==> config.mk <==
export PLATFORM = asap7
export DESIGN_NAME = adder4_seq
export DESIGN_NICKNAME = d
export VERILOG_FILES = /design/src/rtl/adder4_seq.sv
export SDC_FILE = /design/constraint.sdc
export NUM_CORES = 1
export LEC_CHECK = 0
export BUFFER_PORTS_ARGS = -buffer_cell BUFx2_ASAP7_75t_R
export CORE_AREA = 1 1 11.1 11.3
export CORNER = WC
export CTS_BUF_LIST = BUFx8_ASAP7_75t_R
export CTS_CLUSTER_DIAMETER = 10
export DETAILED_ROUTE_END_ITERATION = 8
export DIE_AREA = 0 0 12.1 12.3
export GPL_TIMING_DRIVEN = 1
export PLACE_DENSITY = 0.68
export SLEW_MARGIN = 20
export SYNTH_ARGS = -nofsm -noshare
export SYNTH_HDL_FRONTEND = slang
export SYNTH_SLANG_ARGS = --single-unit
==> constraint.sdc <==
# times in ps, capacitances in fF
create_clock -name clk -period 480 [get_ports clk]
set_clock_uncertainty 10 [all_clocks]
set_input_delay 48 -clock clk [delete_from_list [all_inputs] [get_ports clk]]
set_output_delay 48 -clock clk [all_outputs]
set_load 3 [all_outputs]
==> src/rtl/adder4_seq.sv <==
// adder4_seq: multi-nibble addition sequencer driving one shared external adder4.
// Each nibble takes two adder passes: first a_q[n] + b_q[n], then the partial sum
// plus the carry from the previous nibble. This folds the carry in without a
// carry-in pin on the adder.
module adder4_seq #(
    parameter int NIBBLES = 4
) (
    input  logic                 clk,
    input  logic                 rst_n,
    input  logic                 in_valid,
    output logic                 in_ready,
    input  logic [4*NIBBLES-1:0] op_a,
    input  logic [4*NIBBLES-1:0] op_b,
    output logic                 out_valid,
    input  logic                 out_ready,
    output logic [4*NIBBLES-1:0] sum,
    output logic                 cout,
    output logic                 busy,
    output logic [3:0]           add_a,
    output logic [3:0]           add_b,
    input  logic [3:0]           add_s,
    input  logic                 add_c4
);

    localparam int W     = 4 * NIBBLES;
    localparam int IDX_W = (NIBBLES > 1) ? $clog2(NIBBLES) : 1;
    localparam logic [IDX_W-1:0] LAST_IDX = IDX_W'(NIBBLES - 1);

    typedef enum logic [1:0] {
        IDLE   = 2'd0,
        ADD_AB = 2'd1,
        ADD_C  = 2'd2,
        DONE   = 2'd3
    } state_t;

    state_t           state;
    logic [W-1:0]     a_q;
    logic [W-1:0]     b_q;
    logic [W-1:0]     sum_q;
    logic [3:0]       tmp;
    logic             c_pass;
    logic             carry;
    logic [IDX_W-1:0] idx;

    // The adder operands are a mux of registered values, so the adder round trip fits in one cycle.
    always_comb begin
        // NOTE: assign defaults before the case so that no path leaves a value unassigned, which would infer a latch.
        add_a = '0;
        add_b = '0;
        case (state)
            ADD_AB: begin
                add_a = a_q[{idx, 2'b00} +: 4];
                add_b = b_q[{idx, 2'b00} +: 4];
            end
            ADD_C: begin
                add_a = tmp;
                add_b = {3'b000, carry};
            end
            default: ;
        endcase
    end

    // Sequencer FSM. The handshake and busy flags are registered alongside the state.
    always_ff @(posedge clk or negedge rst_n) begin
        if (!rst_n) begin
            // NOTE: this block uses non-blocking assignments only, so every register updates from pre-edge values.
            state     <= IDLE;
            a_q       <= '0;
            b_q       <= '0;
            sum_q     <= '0;
            tmp       <= '0;
            c_pass    <= 1'b0;
            carry     <= 1'b0;
            idx       <= '0;
            in_ready  <= 1'b1;
            out_valid <= 1'b0;
            busy      <= 1'b0;
        end else begin
            case (state)
                IDLE: begin
                    if (in_valid) begin
                        a_q      <= op_a;
                        b_q      <= op_b;
                        idx      <= '0;
                        carry    <= 1'b0;
                        in_ready <= 1'b0;
                        busy     <= 1'b1;
                        state    <= ADD_AB;
                    end
                end
                ADD_AB: begin
                    tmp    <= add_s;
                    c_pass <= add_c4;
                    state  <= ADD_C;
                end
                ADD_C: begin
                    sum_q[{idx, 2'b00} +: 4] <= add_s;
                    // At most one of these can be set: 15+15 leaves S=14, and 14+1 cannot carry.
                    carry <= c_pass | add_c4;
                    if (idx == LAST_IDX) begin
                        busy      <= 1'b0;
                        out_valid <= 1'b1;
                        state     <= DONE;
                    end else begin
                        idx   <= idx + IDX_W'(1);
                        state <= ADD_AB;
                    end
                end
                DONE: begin
                    if (out_ready) begin
                        out_valid <= 1'b0;
                        in_ready  <= 1'b1;
                        state     <= IDLE;
                    end
                end
                default: state <= IDLE;
            endcase
        end
    end

    assign sum  = sum_q;
    assign cout = carry;

endmodule

==> metrics.md, run 1 <==
| Metric | Value |
|---|---|
| Status | `completed` |
| CP arrival | `between 400 and 500 ps` |
| Max_slew headroom | `39.4%` |
| Clk sink count | `between 60 and 70` |
| Final ANT Viol Nets | `0` |
| Sw Ratio | `between 30% and 40%` |
| Total number of vias | `~3100` |
| First-pass GRT wire length | `~1.4 mm` |
| Period utilisation layout | `about 97%` |
| Ys Warns | `1` |
| Longest Clk Path Bufs | `2` |
| Yosys top cell area share | `between 50 and 60%` |
| Net load switching power | `around 0.00024 W` |
| H-tree Lvls | `3` |
| Die height | `between 10 and 15 um` |
| Vias in the first global route | `2967` |
| Ant diodes | `0` |
| Cell accounting for the most synthesized area | `DFFASRHQNx1` |
| # Post-CTS Setup Buffers | `0` |
| Largest cells by area after synthesis | `DFFASRHQNx1, AO21x1, NOR2x1` |
| Final Total Pwr | `0.000650 W` |
| Combinational fraction of design power | `47.3%` |
| Share of cells above drive strength 1 | `a little under two fifths` |
| Drt first pass iters | `3` |
| Reg2Reg Capture Point | `sum[15]$_DFFE_PN0P_` |
| Grt ovf | `0` |
| Top Layer Used | `M5` |
| Syn avg cell area | `between 0.1 and 0.15 um^2` |
| CTS tree | `done` |
| Initial cell density of the core | `between 40% and 50%` |
| Flop pwr share | `between 30% and 40%` |
| Routed wl M4 | `roughly 74 um` |
| Element type at the critical path end | `primary output` |
| PwrDens | `between 10000 and 15000 nW/um^2` |
| Fmax | `~2100 MHz` |
| Drt via density | `5.72` |
| Worst EP required | `around 420 ps` |
| Post-Syn Area | `roughly 45 um^2` |
| Largest net degree at the start of global routing | `43` |
| DIE WIDTH | `~12 um` |
| HP Class | `input pin to async pin` |
| Commonest non-fill, non-tap cell in the layout | `BUFx2` |
| RSZ-0062 raised after global routing | `no` |
| M2 Routed Length | `around 340 um` |
| Total GRT Usage | `between 7 and 8%` |
| Final Setup Violations | `0` |
| Max-Cap Viols | `0` |
| Slew @ Worst Pin | `between 150 and 200 ps` |
| Seq/Total Area, Yosys | `approximately 52%` |
| Final wirelength | `between 800 and 900 um` |
| Worst r2r path cells | `4` |
| # port buffers | `68` |
| Startpoint types | `register` |
| FF-to-FF Start | `idx[1]$_DFFE_PN0P_` |
| Worst Path Class, Setup | `register to primary output` |
| Hpwl dp | `603 um` |
| Drt drc | `0` |
| Total core area | `~100 um^2` |
| R2R Setup Slk | `between 80 and 90 ps` |
| Root buffer cell | `BUFx8` |
| Critical path peak fanout | `24` |
| Wire per inst | `~1.5 um` |
| CTS Buf Count | `9` |
| Worst skew pair latency | `around 73 ps` |
| Final TNS setup | `0 ps` |
| Leakage | `525 nW` |
| P_int | `between 0.0004 and 0.0005 W` |
| Seq cells post-synth | `61` |
| Worst VDD drop | `about 3.9 mV` |
| Die area | `roughly 150 um^2` |
| Clock slew seen by the registers of the worst setup and hold paths | `between 20 and 25 ps` |
| Syn Inst Count | `about 300` |
| Fin util | `56.8%` |
| Hold WS | `between 1 and 1.5 ps` |
| Distinct cells, synth | `22` |
| Syn-to-layout area delta | `27.3%` |
| Std cell rows | `37` |
| Routability congestion estimate | `0.534` |
| Final critical-path required period | `468 ps` |
| Slew Viols, Final | `0` |
| Most frequent cells in the layout | `BUFx2, DFFASRHQNx1, TIEHIx1` |
| Starting DRT DRC Count | `87` |
| NumNets Final | `505` |
| Share of power burned in the clock network | `approximately 14%` |
| Hold Violations, Final | `0` |
| M3 wire len | `about 370 um` |
| I/O pin count | `69` |
-- synth_stat cells --
cell type and number:
AO21x2 4, AND2x2 1, AND2x4 1, OA211x2 16
BUFx12f 5, OAI21x1 3, AND3x1 1, INVx1 43
TIEHIx1 1, AND3x4 1, DFFASRHQNx1 61, BUFx2 4
INVx2 1, AO21x1 44, OR4x1 4, NOR2x1 38
AOI21x1 3, OA21x2 27, BUFx6f 2, BUFx3 9
NAND2x1 34, INVx8 1
-- power groups by stage --
stage / Sequential [W] / Clock (W) / Combinational (W)
6_report: 0.000251 / 0.0000914 / 0.000307
5_1_grt: 0.000255 / 0.0000969 / 0.000325
4_1_cts: 0.000251 / 0.0000932 / 0.000309
3_5_place_dp: 0.000252 / 0 / 0.000303
3_3_place_gp: 0.000252 / 0 / 0.000301
2_1_floorplan: 0.000243 / 0 / 0.000275
-- how the worst max path moves through the flow --
stage	startpoint	to	slack (ps)	cells after the start
after detailed placement	idx[1]$_DFFE_PN0P_	add_a[2]	78	6
after global placement	idx[1]$_DFFE_PN0P_	add_a[2]	83	6
after CTS	idx[1]$_DFFE_PN0P_	add_a[2]	3	6
final	idx[1]$_DFFE_PN0P_	add_a[2]	12	6
after floorplan	idx[1]$_DFFE_PN0P_	add_a[0]	112	5
after global routing	idx[1]$_DFFE_PN0P_	add_a[2]	0.2	6
-- critical path, cell delays in order, from the launching register on --
cell and delay (ps):
DFFASRHQNx1 97, BUFx6f 54, NAND2x1 18, OA211x2 54, OA21x2 37, AO21x2 39
BUFx2 36
-- registers in the layout (all words and copies together) (netlist names) --
signal and count:
in_ready 1, out_valid 1, b_q 16, tmp 4, state 2, idx 2
cout 1, sum 16, a_q 16, busy 1, c_pass 1
-- stage by stage --
stage | instances | instance area, um^2 | setup WS (ps)
floorplan | 364 | 47.4 | 112
global placement | 494 | 52.6 | 82.6
detailed placement | 494 | 52.6 | 78.2
CTS | 541 | 56.9 | 2.81
global route | 541 | 57.0 | 0.221
finish | 541 | 57.0 | 12.3
-- cells by family after synthesis --
group | after synthesis | synth area share, %
compound gates | 97 | 21.4
simple gates | 80 | 16.2
buf+inv | 65 | 10.7
flops | 61 | 51.7
other cells | 1 | 0.0978
-- area by class of cell --
type	instances	area, um^2
clock buffers	9	1.57
clock inverters	5	0.262
fillers	553	43.4
inverters	45	2.10
multi-input cells	177	16.8
flip-flops and latches	61	23.1
well taps	74	2.16
tie cells	61	2.67
repair buffers	109	8.28
-- metal layers --
metal,GRT usage (%),up-vias
M4,2.61,38
M5,2.96,0
M3,13.2,158
M2,16.5,1672
M7,0,-
M1,-,1229
M6,0,0
-- repair_timing --
| item | 4_1_cts | 5_1_grt |
|---|---|---|
| setup endpoints to repair | 1 | 5 |
| endpoints found under the hold margin | 33 | 0 |
| gates resized for setup | 2 | 4 |
| cloned | 0 | 0 |
| hold buffers | 33 | 0 |
Note: power is estimated with default switching activity, not from simulation.
==> run 2, diff against run 1 <==
- CELL_PAD_IN_SITES_DETAIL_PLACEMENT: default -> 1
- CELL_PAD_IN_SITES_GLOBAL_PLACEMENT: default -> 1
- PLACE_DENSITY: 0.68 -> default
- PLACE_DENSITY_LB_ADDON: default -> 0.1
==> run 2 against run 1 <==
Utilization increased by 0.80 points; register-to-register slack got worse by 24 ps; die area unchanged; critical path depth unchanged; cell count increased by 1.1%; critical path type unchanged; largest cell class unchanged.
==> metrics.md, run 2 (synthesized netlist as in run 1, its figures left out) <==
| Metric | Value |
|---|---|
| Net load switching power | `0.000242 W (+2.9%)` |
| H-tree Lvls | `3 (unchanged)` |
| Drt first pass iters | `3 (unchanged)` |
| Hold depth | `2` |
| Total core area | `100 um^2 (unchanged)` |
| P_int | `0.000429 W (+3.5%)` |
| Ant diodes | `0 (unchanged)` |
| Die height | `12.3 um (unchanged)` |
| Std cell rows | `37 (unchanged)` |
| Multi-input gate area | `16.8 um^2 (unchanged)` |
| Sw Ratio | `36.1% (-0.13 points)` |
| Start point of the worst hold path | `add_s[1]` |
| Root buffer cell | `BUFx8` |
| # port buffers | `68 (unchanged)` |
| HP Class | `input pin to register` |
| Critical path peak fanout | `14 (-42%)` |
| Longest Clk Path Bufs | `2 (unchanged)` |
| Final wirelength | `917 um (+11%)` |
| Startpoint types | `register` |
| First-pass GRT wire length | `1.54 mm (+12%)` |
| Period utilisation layout | `99.2% (+1.7 points)` |
| NumNets Final | `510 (+0.99%)` |
| Largest net degree at the start of global routing | `40 (-7.0%)` |
| CTS Buf Count | `9 (unchanged)` |
| Worst r2r path cells | `5 (+1)` |
| R2R Setup Slk | `63 ps (-24 ps)` |
| Worst Path Class, Setup | `register to primary output` |
| Wire per inst | `1.68 um (+10%)` |
| Total GRT Usage | `8.08% (+0.97 points)` |
| Worst EP required | `422 ps (about the same)` |
| Combinational fraction of design power | `47.9% (+0.6 points)` |
| Grt ovf | `0 (unchanged)` |
| RSZ-0062 raised after global routing | `yes` |
| Worst VDD drop | `4.72 mV (+22%)` |
| Element type at the critical path end | `primary output` |
| Clk sink count | `61 (unchanged)` |
| CP arrival | `418 ps (+8 ps)` |
| Fmax | `2100 MHz (-1.7%)` |
| Share of cells above drive strength 1 | `37.8% (+0.58 points)` |
| Drt drc | `0 (unchanged)` |
| Slew Viols, Final | `0 (unchanged)` |
| Slew @ Worst Pin | `187 ps (-6.59 ps)` |
| Most frequent cells in the layout | `BUFx2, DFFASRHQNx1, TIEHIx1` |
| Hpwl dp | `635 um (+5.4%)` |
| Starting DRT DRC Count | `46 (-47%)` |
| Reg2Reg Capture Point | `sum[15]$_DFFE_PN0P_` |
| CTS tree | `done` |
| Max_slew headroom | `41.5% (+2.1 points)` |
| Final ANT Viol Nets | `0 (unchanged)` |
| Final critical-path required period | `476 ps (+8.33 ps)` |
| Flop pwr share | `37.6% (-1.0 points)` |
| Filler cell count | `772 (+40%)` |
| Syn-to-layout area delta | `29.1%` |
| Total number of vias | `3190 (+3.0%)` |
| Status | `completed` |
| Endpoint, Worst Hold | `tmp[1]$_DFFE_PN0P_` |
| Hold WS | `7.74 ps (+6.73 ps)` |
| Max-Cap Viols | `0 (unchanged)` |
| Clock slew seen by the registers of the worst setup and hold paths | `21 ps (about the same)` |
| Initial cell density of the core | `44.6% (unchanged)` |
| I/O pin count | `69 (unchanged)` |
| Routability congestion estimate | `0.514 (-3.8%)` |
| FF-to-FF Start | `idx[1]$_DFFE_PN0P_` |
| Hold Violations, Final | `0 (unchanged)` |
| Drt via density | `5.83 (+1.9%)` |
| Fin util | `57.6% (+0.80 points)` |
| Commonest non-fill, non-tap cell in the layout | `BUFx2` |
| Worst skew pair latency | `74 ps (about the same)` |
| Share of power burned in the clock network | `14.5% (+0.4 points)` |
| Final Setup Violations | `0 (unchanged)` |
| Leakage | `544 nW (+3.7%)` |
| Die area | `149 um^2 (unchanged)` |
| Placed insts | `493 (-0.20%)` |
| DIE WIDTH | `12.1 um (unchanged)` |
| Layout Cells excl Fill | `547 (+1.1%)` |
| FF+latch area | `23.1 um^2 (unchanged)` |
| PwrDens | `11600 nW/um^2 (+1.9%)` |
| Vias in the first global route | `3207 (+8.1%)` |
-- run 2: changes by cell type in the layout (fill, tap and decap cells not counted) --
cell | previous run | this run
INVx2 | 5 | 4
INVx1 | 44 | 45
BUFx8 | 9 | 10
BUFx3 | 2 | 7
BUFx6f | 3 | 4
BUFx10 | 0 | 1
BUFx2 | 102 | 100
-- run 2: worst max-delay path by stage --
| stage | cells past startpoint | from | to | slack (ps) |
|---|---|---|---|---|
| CTS | 6 | idx[1]$_DFFE_PN0P_ | add_a[1] | 1 |
| global route | 6 | idx[1]$_DFFE_PN0P_ | add_b[1] | -7 |
| floorplan | 5 | idx[1]$_DFFE_PN0P_ | add_a[0] | 112 |
| global placement | 6 | idx[1]$_DFFE_PN0P_ | add_a[2] | 77 |
| finish | 6 | idx[1]$_DFFE_PN0P_ | add_b[2] | 4 |
| detailed placement | 6 | idx[1]$_DFFE_PN0P_ | add_a[1] | 74 |
-- run 2: timing repair --
item / in CTS / in global routing
endpoints found under the hold margin: 60 / 0
setup buffers: 3 / 1
cloned: 1 / 0
setup endpoints to repair: 5 / 8
resized for setup: 3 / 8
hold buffers: 34 / 0
-- run 2: final cells by class --
type,instances,share of cell area [%]
flip-flops and latches,61,40.0
multi-input cells,177,29.1
repair buffers,114,15.4
tie cells,61,4.62
well taps,74,3.73
inverters,45,3.63
clock buffers,10,3.03
clock inverters,5,0.429
-- run 2: metal layers --
metal	routed length, um	vias up	GRT usage (%)
M1	-	1240	-
M2	361	1754	17.5
M3	449	156	16.1
M4	63	40	2.50
M5	42	0	3.63
M6	0	0	0
M7	0	-	0
-- run 2: worst max-delay path: stages, from the launching register on --
cell         delay, ps
DFFASRHQNx1        107
BUFx10              55
BUFx3               36
NAND2x1             16
OA211x2             55
OA21x2              37
BUFx2               36
-- run 2: per-stage QoR --
step                      TNS [ps]  setup WS (ps)  cell area [um^2]  power [W]
after floorplan                  0            112              47.4   0.000518
after global placement           0           77.5              52.6   0.000554
after detailed placement         0           74.0              52.6   0.000559
after CTS                        0           1.12              57.5   0.000669
after global routing         -25.6          -7.26              57.8   0.000700
final                            0           3.97              57.8   0.000671
-- run 2: power by group through the flow --
stage / Sequential, W / Combinational (W) / Clock, W
floorplan: 0.000243 / 0.000275 / 0
global placement: 0.000253 / 0.000301 / 0
detailed placement: 0.000253 / 0.000306 / 0
CTS: 0.000252 / 0.000317 / 0.0000988
global route: 0.000257 / 0.000340 / 0.000103
finish: 0.000252 / 0.000321 / 0.0000976
